--- config.mk ---
export PLATFORM = ihp-sg13g2
export DESIGN_NAME = cordic_angle_sequencer
export DESIGN_NICKNAME = d
export VERILOG_FILES = /design/src/rtl/cordic_angle_sequencer.sv
export SDC_FILE = /design/constraint.sdc
export NUM_CORES = 1
export LEC_CHECK = 0
export BUFFER_PORTS_ARGS = -buffer_cell sg13g2_buf_2
export CAP_MARGIN = 10
export CORE_MARGIN = 18
export CORE_UTILIZATION = 50
export DETAILED_ROUTE_END_ITERATION = 10
export PLACE_DENSITY = 0.79
export SLEW_MARGIN = 20
export SYNTH_ARGS = -nofsm -noshare
export SYNTH_HDL_FRONTEND = slang
export SYNTH_SLANG_ARGS = --single-unit
--- constraint.sdc ---
create_clock -name clk_i -period 2.1 [get_ports clk_i]
set_input_delay 0.21 -clock clk_i [delete_from_list [all_inputs] [get_ports clk_i]]
set_output_delay 0.21 -clock clk_i [all_outputs]
set_load 0.05 [all_outputs]
--- src/rtl/cordic_angle_sequencer.sv ---
// Folds full-circle angle requests into the CORDIC core's +/-90 deg range, launches the core, sign-corrects its result.
// Latency: RESET_CYCLES + N_core + 1 cycles from acceptance to out_valid_o (RESET_CYCLES + TIMEOUT_CYCLES + 1 on timeout).
// Backpressure: one request in flight; in_ready_o stays low until the result is taken, out_ready_o low holds the result.
module cordic_angle_sequencer #(
   parameter int RESET_CYCLES   = 1,
   parameter int TIMEOUT_CYCLES = 64
) (
   input  logic               clk_i,
   input  logic               reset_i,
   input  logic               in_valid_i,
   output logic               in_ready_o,
   input  logic signed [31:0] in_angle_i,
   output logic signed [31:0] core_angle_o,
   output logic               core_reset_o,
   input  logic               core_done_i,
   input  logic signed [15:0] core_sin_i,
   input  logic signed [15:0] core_cos_i,
   output logic               out_valid_o,
   input  logic               out_ready_i,
   output logic signed [15:0] out_sin_o,
   output logic signed [15:0] out_cos_o,
   output logic               out_err_o
);

   // One counter serves both the launch pulse and the RUN timeout.
   localparam int CNT_MAX = (TIMEOUT_CYCLES > RESET_CYCLES) ? TIMEOUT_CYCLES : RESET_CYCLES;
   localparam int CW      = $clog2(CNT_MAX + 1) + 1;

   localparam logic signed [32:0] QUARTER = 33'sd1073741824;  //  90 deg
   localparam logic signed [32:0] HALF    = 33'sd2147483648;  // 180 deg

   typedef enum logic [1:0] {
      S_IDLE,
      S_LAUNCH,
      S_RUN,
      S_OUT
   } state_t;

   state_t               state_q;
   logic                 in_ready_q;
   logic                 core_reset_q;
   logic signed [31:0]   angle_q;
   logic                 flip_q;
   logic                 out_valid_q;
   logic signed [15:0]   out_sin_q;
   logic signed [15:0]   out_cos_q;
   logic                 out_err_q;
   logic [CW-1:0]        cnt_q;

   logic signed [32:0]   ext_angle;
   logic signed [32:0]   red_angle;
   logic signed [31:0]   angle_d;
   logic                 flip_d;
   logic signed [15:0]   cos_d;

   // Fold the incoming angle into [-90, 90] deg; angles beyond that mirror about +/-90 and flip cos.
   always_comb begin
      ext_angle = {in_angle_i[31], in_angle_i};
      red_angle = ext_angle;
      flip_d    = 1'b0;
      if (ext_angle > QUARTER) begin
         red_angle = HALF - ext_angle;
         flip_d    = 1'b1;
      end else if (ext_angle < -QUARTER) begin
         red_angle = -HALF - ext_angle;
         flip_d    = 1'b1;
      end
      angle_d = red_angle[31:0];
   end

   // Quadrant correction of cos; -1.0 negates to the largest positive code instead of wrapping.
   always_comb begin
      cos_d = core_cos_i;
      if (flip_q) begin
         cos_d = (core_cos_i == 16'sh8000) ? 16'sh7FFF : -core_cos_i;
      end
   end

   // Sequencer FSM with all outputs registered; core stays held in reset while idle.
   always_ff @(posedge clk_i or posedge reset_i) begin
      if (reset_i) begin
         state_q      <= S_IDLE;
         in_ready_q   <= 1'b0;
         core_reset_q <= 1'b1;
         angle_q      <= '0;
         flip_q       <= 1'b0;
         out_valid_q  <= 1'b0;
         out_sin_q    <= '0;
         out_cos_q    <= '0;
         out_err_q    <= 1'b0;
         cnt_q        <= '0;
      end else begin
         case (state_q)
            S_IDLE: begin
               core_reset_q <= 1'b1;
               if (in_ready_q && in_valid_i) begin
                  state_q    <= S_LAUNCH;
                  in_ready_q <= 1'b0;
                  angle_q    <= angle_d;
                  flip_q     <= flip_d;
                  cnt_q      <= '0;
               end else begin
                  in_ready_q <= 1'b1;
               end
            end
            S_LAUNCH: begin
               if (cnt_q == CW'(RESET_CYCLES - 1)) begin
                  state_q      <= S_RUN;
                  core_reset_q <= 1'b0;
                  cnt_q        <= '0;
               end else begin
                  cnt_q <= cnt_q + CW'(1);
               end
            end
            S_RUN: begin
               if (core_done_i) begin
                  state_q     <= S_OUT;
                  out_valid_q <= 1'b1;
                  out_sin_q   <= core_sin_i;
                  out_cos_q   <= cos_d;
                  out_err_q   <= 1'b0;
               end else if (cnt_q == CW'(TIMEOUT_CYCLES)) begin
                  state_q     <= S_OUT;
                  out_valid_q <= 1'b1;
                  out_sin_q   <= '0;
                  out_cos_q   <= '0;
                  out_err_q   <= 1'b1;
               end else begin
                  cnt_q <= cnt_q + CW'(1);
               end
            end
            S_OUT: begin
               if (out_ready_i) begin
                  state_q      <= S_IDLE;
                  out_valid_q  <= 1'b0;
                  in_ready_q   <= 1'b1;
                  core_reset_q <= 1'b1;
               end
            end
            default: begin
               state_q <= S_IDLE;
            end
         endcase
      end
   end

   assign in_ready_o   = in_ready_q;
   assign core_reset_o = core_reset_q;
   assign core_angle_o = angle_q;
   assign out_valid_o  = out_valid_q;
   assign out_sin_o    = out_sin_q;
   assign out_cos_o    = out_cos_q;
   assign out_err_o    = out_err_q;

endmodule

==> results_dict.tcl, run 1 <==
set metrics [dict create \
    yosysMostFrequentCell "dfrbpq_1" \
    clkLatencyLatePin_ns 0.33 \
    vias 4684 \
    h-tree-depth 4 \
    synth_common_cells "dfrbpq_1, o21ai_1, nand3_1, buf_1, and2_1" \
    start_util 0.514 \
    synth_cell_types 33 \
    fin_util 0.611 \
    routed_via_density 6.49 \
    cts_resized 0 \
    port_buffers 136 \
    yosys_warnings 1 \
    n_antenna_cell 0 \
    r2r_slack_ns 0.63 \
    finalHoldWorstSlack_ns 0.100 \
    ys.flop_type "dfrbpq_1" \
    netlist.area_leader.share 0.449 \
    worstReg2RegEnd "core_angle_o[7]" \
    rows 34 \
    grt_max_degree 17 \
    core_um2 16800 \
    cts_tree "built" \
    crit_path_max_fanout 8 \
    cts_buffers 17 \
    ff2ff_path_depth 7 \
    wire_per_inst_um 27.1 \
    dieHeight_um 167 \
    grt_util_all_layers 0.0946 \
    violations "max-fanout violations" \
    die_w_um 167 \
    area_growth_pct 19.0 \
    netSwitchingFraction 0.354 \
    drt_iter0_drc 318 \
    synthCells 560 \
    start_kind "flop" \
    tightestPinTransition_ns 0.437 \
    post-route-period-util 0.698 \
    grtUsagemetal3 0.152 \
    setup.worst_path.class "reg2reg" \
    post_synth.cell_area_avg_um2 15.4 \
    holdBufCountCts 0 \
    combPwrFrac 0.386 \
    yosys-top-cells-area "dfrbpq_1, o21ai_1, nand3_1, and2_1, a21o_1" \
    synth_area_leader_cell "dfrbpq_1" \
    p_sw_mw 2.41 \
    status "finished with violations" \
    rr_startpoint "state_q[0]" \
    grt_pass1_vias 4713 \
    postCtsSetupRepairBufs 0 \
    hold_class "in2reg" \
    drt_first_pass_iters 4 \
    synth-seq-area-share 0.449 \
    clk_pin_slew_worst_paths_ns 0.03 \
    ios 137 \
    fin_crit_ns 1.47 \
    busiest_layer "Metal2" \
    ir_drop_mv 7.28 \
    finClkSkew_ns 0.00612 \
    drv_fanout 1 \
    p_seq_frac 0.473 \
    maxCapViolCount 0 \
    layout-drive-gt1-share 0.234 \
    leakage_nw 471 \
    grt_pass1_wl_mm 30.9 \
    whs_path_depth 3 \
    place_hpwl_mm 15.8 \
    clockBufferDepth 2 \
    intPower_mw 4.38 \
    metal2_usage 0.234 \
    tap_cells 0 \
    synth_fp_nets 629 \
    gp_congestion 0.586 \
    worstPathRequired_ns 2.31 \
    wl_mm 19.6 \
    root_buffer "buf_4" \
    hold_viol 0 \
    finalSetupViolations 0 \
    endpoint_kind "flop" \
    die_area_um2 28000 \
    hold_end "out_cos_o[9]" \
    finalNetCount 792 \
    syn_area_um2 8620 \
    slew_headroom 0.826 \
    holdCritStartpoint "core_cos_i[9]" \
    rsz0062_at_grt "false" \
    grt_overflow 0 \
    use_metal4 0.00244 \
    power_mw 6.79 \
    fmax_ghz 0.682 \
    clockPowerShare 0.141 \
    antenna_found_initial 0 \
    ant_nets 0 \
    power.density_nw_per_um2 662 \
    clock-sinks 79 \
    yosys_register_bits 79 \
    setup_tns_ns 0 \
    drc 0 \
    crit_arrival_ns 1.67 \
    slew_viol_final 0 \
]
registers in the layout, summed over array words and instances (netlist names):
signal / cells
core_reset_o: 1
out_valid_o: 1
out_err_o: 1
cnt_q: 8
out_sin_o: 16
out_cos_o: 16
in_ready_o: 1
flip_q: 1
state_q: 2
core_angle_o: 32
final cells by class:
| class | count | area, um2 |
|---|---|---|
| clock buffer | 17 | 392 |
| clock inverter | 1 | 5.44 |
| fill | 865 | 6520 |
| inverter | 21 | 114 |
| multi-input combinational | 413 | 4230 |
| sequential | 79 | 3870 |
| timing repair buffer | 191 | 1650 |
critical path: stages, from the launching register on:
cell and delay (ns):
dfrbpq_1 0.23, nor2_2 0.16, nand2b_1 0.26, buf_1 0.20
buf_1 0.17, nor3_1 0.16, nand3_1 0.11, nand3_1 0.05
logic make-up (layout without fill, tap and decap cells):
logic type | count (synthesis) | after routing | synth area share
buffers and inverters | 68 | 230 | 0.0602
xor gates and xnor gates | 19 | 19 | 0.0320
AOI/OAI and AO/OA | 130 | 130 | 0.155
muxes | 5 | 5 | 0.0105
DFF | 79 | 79 | 0.449
and+or+nand+nor | 259 | 259 | 0.293
placed cells by master (no fill, tap or decap):
cell and count:
a21o_1 23, a21oi_1 26, a221oi_1 7, a22oi_1 21, and2_1 33, and3_1 4, and4_1 5, buf_1 48
buf_2 143, buf_4 1, buf_8 16, dfrbpq_1 79, inv_1 22, mux2_1 5, nand2_1 32, nand2b_1 10
nand3_1 43, nand3b_1 3, nand4_1 12, nor2_1 32, nor2_2 1, nor2b_1 7, nor3_1 27, nor3_2 1
nor4_1 13, nor4_2 6, o21ai_1 53, or2_1 6, or2_2 1, or3_1 12, or4_1 11, xnor2_1 9
xor2_1 10
per-stage QoR:
| stage | instance area (um2) | std cells | setup slack (ns) |
|---|---|---|---|
| 6_report | 10300 | 722 | 0.633 |
| 5_1_grt | 10300 | 722 | 0.470 |
| 4_1_cts | 10300 | 722 | 0.637 |
| 3_5_place_dp | 9860 | 704 | 0.455 |
| 3_3_place_gp | 9860 | 704 | 0.538 |
| 2_1_floorplan | 8620 | 560 | 0.311 |
per-layer routing:
layer | wire length (um) | share of wire
Metal3 | 8970 | 0.46
Metal5 | 38 | 0.0019
Metal4 | 819 | 0.042
Metal2 | 9760 | 0.50
how the worst max path moves through the flow:
stage                  startpoint  slack, ns  cells past startpoint               to
finish                 state_q[0]       0.63                      7  core_angle_o[7]
global route           state_q[1]       0.47                      7    out_cos_o[15]
CTS                    state_q[0]       0.64                      7  core_angle_o[7]
detailed placement  in_angle_i[6]       0.45                      8  core_angle_o[5]
global placement    in_angle_i[0]       0.54                      8  core_angle_o[2]
floorplan                 reset_i       0.31                      1         cnt_q[0]
power groups by stage:
stage	Sequential [mW]	Combinational (mW)	Clock (mW)
global route	3.26	2.81	1.04
finish	3.21	2.62	0.961
CTS	3.21	2.64	0.983
global placement	3.21	2.57	0
detailed placement	3.23	2.63	0
floorplan	4.08	0.951	0
(Power assumes the default switching activity.)
==> run 2, diff against run 1 <==
Clock period 2.1 ns to 1.4 ns, I/O delays scaled along.
==> results_dict.tcl, run 2 (synthesis gave the netlist of run 1 again) <==
set metrics [dict create \
    status "finished with violations" \
    violations "max-fanout violations" \
    dr_wl_metal4_um 829 \
    place_hpwl_mm 16.4 \
    hold_viol 0 \
    layout_common_cells "buf_2, dfrbpq_1, buf_1, o21ai_1, nand3_1" \
    drt_iter0_drc 313 \
    clkLatencyLatePin_ns 0.34 \
    core_um2 16800 \
    grt_pass1_wl_mm 31.9 \
    wl_mm 20.7 \
    tap_cells 0 \
    h-tree-depth 4 \
    vias 4960 \
    wire_per_inst_um 27.1 \
    largest_register_ffs 32 \
    tightestPinTransition_ns 0.381 \
    cpPeakStageDelay_ns 0.25 \
    port_buffers 136 \
    fin_util 0.642 \
    cts_buffers 17 \
    grt_pass1_vias 4835 \
    maxCapViolCount 0 \
    clock-sinks 79 \
    finalSetupViolations 0 \
    crit_cells 7 \
    die_w_um 167 \
    worstPathRequired_ns 1.61 \
    startpoint "state_q[1]" \
    drt_first_pass_iters 5 \
    slowest_stage "dfrbpq_1" \
    metal3_length_mm 9.29 \
    cts_tree "built" \
    die_area_um2 28000 \
    grt_overflow 0 \
    whs_path_depth 3 \
    dieHeight_um 167 \
    setup.worst_path.class "reg2reg" \
    ir_drop_mv 10.5 \
    area_growth_pct 25.1 \
    setup_tns_ns 0 \
    n_fill_cell 840 \
    ant_nets 0 \
    cts_resized 0 \
    grt_max_degree 17 \
    root_buffer "buf_4" \
    crit_arrival_ns 1.50 \
    n_antenna_cell 0 \
    start_util 0.514 \
    drc 0 \
    regArea_um2 3870 \
    hold_class "in2reg" \
    cp_num_buf_inv 2 \
    layout-drive-gt1-share 0.232 \
    clk_pin_slew_worst_paths_ns 0.04 \
    multiInputGateArea_um2 4230 \
    leakage_nw 448 \
    clockBufferDepth 2 \
    finClkSkew_ns 0.00847 \
    fmax_ghz 0.774 \
    slew_viol_final 0 \
    drv_fanout 1 \
    holdCritStartpoint "out_ready_i" \
    slew_headroom 0.848 \
    path_delay_family "simple AND/OR/NAND/NOR gates" \
    ff2ff_path_depth 7 \
    grt_util_all_layers 0.0975 \
    rr_startpoint "state_q[1]" \
    path_cells "nor2_2, nor2b_1, buf_2, buf_1, nand2b_1, or4_1, nand3_1" \
    wl_metal2_mm 10.6 \
    antenna_found_initial 0 \
    rsz0062_at_grt "false" \
    rows 34 \
    finalNetCount 834 \
    endpoint_kind "flop" \
    post-route-period-util 0.923 \
    start_kind "flop" \
    final_common_cell "buf_2" \
    ios 137 \
    crit_path_max_fanout 8 \
    fin_crit_ns 1.29 \
    gp_congestion 0.579 \
    power.density_nw_per_um2 958 \
    routed_via_density 6.49 \
]
[run 2: cell types whose count changed in the layout (fill, tap and decap cells not counted)]
cell / delta
buf_1: +21
dlygate4sd3_1: +14
buf_8: +4
buf_4: +3
inv_1: -1
inv_2: +1
[run 2: cell type report]
| class | count | area share |
|---|---|---|
| Multi-Input combinational cell | 413 | 0.392 |
| Sequential cell | 79 | 0.359 |
| Inverter | 21 | 0.0108 |
| Timing Repair Buffer | 233 | 0.201 |
| Clock inverter | 1 | 0.000505 |
| Clock buffer | 17 | 0.0364 |
[run 2: power by group]
part / internal, mW / switching [mW] / total, mW
Clock: 0.863 / 0.590 / 1.45
Sequential: 4.44 / 0.414 / 4.85
Combinational: 1.35 / 2.67 / 4.01
[run 2: repair_timing]
| action | 4_1_cts | 5_1_grt |
|---|---|---|
| setup buffers | 0 | 3 |
| endpoints found under the hold margin | 0 | 14 |
| hold buffers | 0 | 14 |
| endpoints found under the setup margin | 0 | 7 |
[run 2: through the flow]
stage	area, um2	total power, mW	instances	hold slack, ns	worst slack (ns)
5_1_grt	10800	10.8	764	0.00548	0.0140
6_report	10800	10.3	764	0.0286	0.108
2_1_floorplan	8620	7.54	560	0.251	0.176
3_3_place_gp	10100	8.73	729	0.269	0.0468
4_1_cts	10500	10.3	747	0.0107	0.0769
3_5_place_dp	10100	8.85	729	0.274	0.0239
[run 2: path summary, 6_finish.rpt]
kind,slack (ns),to
max,0.11,core_angle_o[14]
min,0.03,in_ready_o
max reg2reg,0.11,core_angle_o[14]
min reg2reg,0.28,out_cos_o[0]
max in group asynchronous,0.90,out_cos_o[2]
min in group asynchronous,0.17,core_angle_o[19]
[run 2: worst reg2reg max path: stages (launching register included)]
cell      delay, ns
dfrbpq_1       0.25
nor2_2         0.13
nor2b_1        0.17
buf_2          0.16
buf_1          0.17
nand2b_1       0.08
or4_1          0.17
nand3_1        0.05
[run 2: layer usage]
layer	track usage	up-vias	part of all wire
Metal1	-	2469	-
Metal2	0.252	2306	0.51
Metal3	0.149	183	0.45
Metal4	0.00114	2	0.040
Metal5	0	-	0.00039
==> run 3, diff against run 2 <==
Settings changed: ABC_AREA set to 1, PLACE_DENSITY 0.79 to 0.81.
==> results_dict.tcl, run 3 <==
set metrics [dict create \
    dr_wl_metal4_mm 1.44 \
    tightestPinTransition_ns 0.238 \
    vias 5082 \
    clockBufferDepth 2 \
    ir_drop_mv 26.0 \
    gp_congestion 0.542 \
    drv_fanout 1 \
    start_util 0.520 \
    startpoint "in_angle_i[1]" \
    port_buffers 136 \
    place_hpwl_mm 15.0 \
    post-route-period-util 1.13 \
    worstPathRequired_ns 1.61 \
    clkLatencyLatePin_ns 0.33 \
    cts_buffers 17 \
    p_sw_mw 3.64 \
    ff2ff_path_depth 13 \
    core_um2 15100 \
    setup_ws_ns -0.177 \
    hold_viol 0 \
    final_common_cell "buf_1" \
    dpl_worst_slack_ns -0.496 \
    root_buffer "buf_4" \
    routed_via_density 5.54 \
    drt_first_pass_iters 5 \
    synthCells 571 \
    ios 137 \
    multiInputGateArea_um2 3570 \
    finalSetupViolations 46 \
    ys.flop_type "dfrbpq_1" \
    grt_overflow 0 \
    hold_class "in2reg" \
    synth_fp_nets 640 \
    crit_arrival_ns 1.79 \
    status "finished with violations" \
    crit_path_max_fanout 8 \
    yosys_register_bits 79 \
    rsz0062_at_grt "true" \
    finalNetCount 976 \
    r2r_slack_ns 0.05 \
    intPower_mw 6.74 \
    cts_tree "built" \
    top_layer "Metal4" \
    regArea_um2 3880 \
    clock-sinks 79 \
    wl_metal2_mm 11.8 \
    fin_crit_ns 1.58 \
    die_area_um2 26000 \
    synth_common_cells "nand2_1, inv_1, dfrbpq_1, nand3_1, o21ai_1" \
    worstReg2RegEnd "cnt_q[7]" \
    die_w_um 161 \
    maxCapViolCount 0 \
    n_antenna_cell 0 \
    area_growth_pct 50.9 \
    setup.worst_path.class "in2reg" \
    grt_max_degree 17 \
    worstSetupEndpoint "core_angle_o[18]" \
    synth-seq-area-share 0.493 \
    yosys_warnings 1 \
    endpoint_kind "flop" \
    rows 32 \
    violations "max-fanout violations, negative setup slack" \
    synth_area_leader_cell "dfrbpq_1" \
    layout_common_cells "buf_1, buf_2, nand2_1, inv_1, dfrbpq_1" \
    dieHeight_um 161 \
    drc 0 \
    yosys-top-cells-area "dfrbpq_1, nand2_1, nand3_1, inv_1, o21ai_1" \
    metal3_length_mm 8.40 \
    h-tree-depth 4 \
    clockPowerShare 0.152 \
    grt_pass1_vias 4859 \
    synth_cell_types 26 \
    drt_iter0_drc 501 \
    start_kind "input port" \
    power.density_nw_per_um2 877 \
    fmax_ghz 0.634 \
    tap_cells 0 \
    grt_pass1_wl_mm 32.5 \
    combPwrFrac 0.381 \
    antenna_found_initial 0 \
    syn_area_um2 7850 \
    n_fill_cell 602 \
    slew_viol_final 0 \
    layout-drive-gt1-share 0.291 \
    yosysMostFrequentCell "nand2_1" \
    fin_util 0.784 \
    finClkSkew_ns 0.00655 \
    clk_pin_slew_worst_paths_ns 0.03 \
    slew_headroom 0.905 \
    netlist.area_leader.share 0.493 \
    grt_util_all_layers 0.109 \
    wire_per_inst_um 23.5 \
    p_seq_frac 0.467 \
    ant_nets 0 \
    largest_register_ffs 32 \
    rr_startpoint "cnt_q[3]" \
    leakage_nw 311 \
    wl_mm 21.6 \
    post_synth.cell_area_avg_um2 13.7 \
    netSwitchingFraction 0.350 \
]
## run 3: what timing repair did
action | in CTS | in global routing
pin swaps | 29 | 56
endpoints found under the hold margin | 18 | 0
setup endpoints to repair | 44 | 51
hold buffers | 18 | 0
gates resized for setup | 42 | 46
setup buffers | 51 | 30
## run 3: worst min-delay path by stage
stage                           startpoint          endpoint  slack (ns)  depth (start not counted)
final                       in_angle_i[31]  core_angle_o[31]        0.03                          3
after CTS                   in_angle_i[31]  core_angle_o[31]        0.01                          3
after floorplan              core_sin_i[0]      out_sin_o[0]        0.24                          2
after global routing        in_angle_i[31]  core_angle_o[31]        0.02                          3
after global placement         out_valid_o       out_valid_o        0.28                          2
after detailed placement  core_angle_o[29]  core_angle_o[29]        0.28                          2
## run 3: cells by family after synthesis
| logic type | share of synthesized area |
|---|---|
| compound gates | 0.0962 |
| flops | 0.493 |
| buf+inv | 0.0865 |
| simple gates | 0.298 |
| mux | 0.00231 |
| xor+xnor | 0.0240 |
## run 3: power by group through the flow
stage,Combinational [mW],Sequential (mW),Clock (mW)
CTS,3.83,4.84,1.59
detailed placement,3.69,4.86,0
global placement,3.62,4.83,0
finish,3.96,4.85,1.58
floorplan,1.19,6.14,0
global route,4.25,4.93,1.71
## run 3: per-stage QoR
stage	cells	TNS, ns	hold slack, ns	power, mW	cell area [um2]
5_1_grt	918	-8.85	0.0158	10.9	11800
2_1_floorplan	571	-15.97	0.239	7.33	8020
4_1_cts	896	-2.74	0.0142	10.2	11400
3_3_place_gp	799	-13.43	0.280	8.44	9950
6_report	918	-4.59	0.0267	10.4	11800
3_5_place_dp	799	-19.31	0.280	8.56	9950
## run 3: worst max-delay path, stage by stage
cell     delay (ns)
buf_16         0.06
nor2_2         0.06
nand3_1        0.12
nor2_2         0.09
nand4_1        0.10
buf_2          0.12
nor3_2         0.09
nand4_1        0.11
buf_2          0.11
nor3_2         0.09
nand3_1        0.13
nand2_1        0.07
nand2_2        0.09
buf_8          0.12
buf_16         0.08
nand3_1        0.05
nand3_1        0.11
nand2_1        0.05
## run 3: layout make-up
class | count | area share
clock buffers | 29 | 0.0404
multi-input cells | 383 | 0.302
inverters | 87 | 0.0446
clock inverters | 1 | 0.000460
repair buffers | 339 | 0.285
flip-flops and latches | 79 | 0.328
## run 3: routing by layer
layer,GRT usage,up-vias
Metal5,0,-
Metal4,0.00385,0
Metal3,0.151,232
Metal2,0.301,2292
Metal1,-,2558
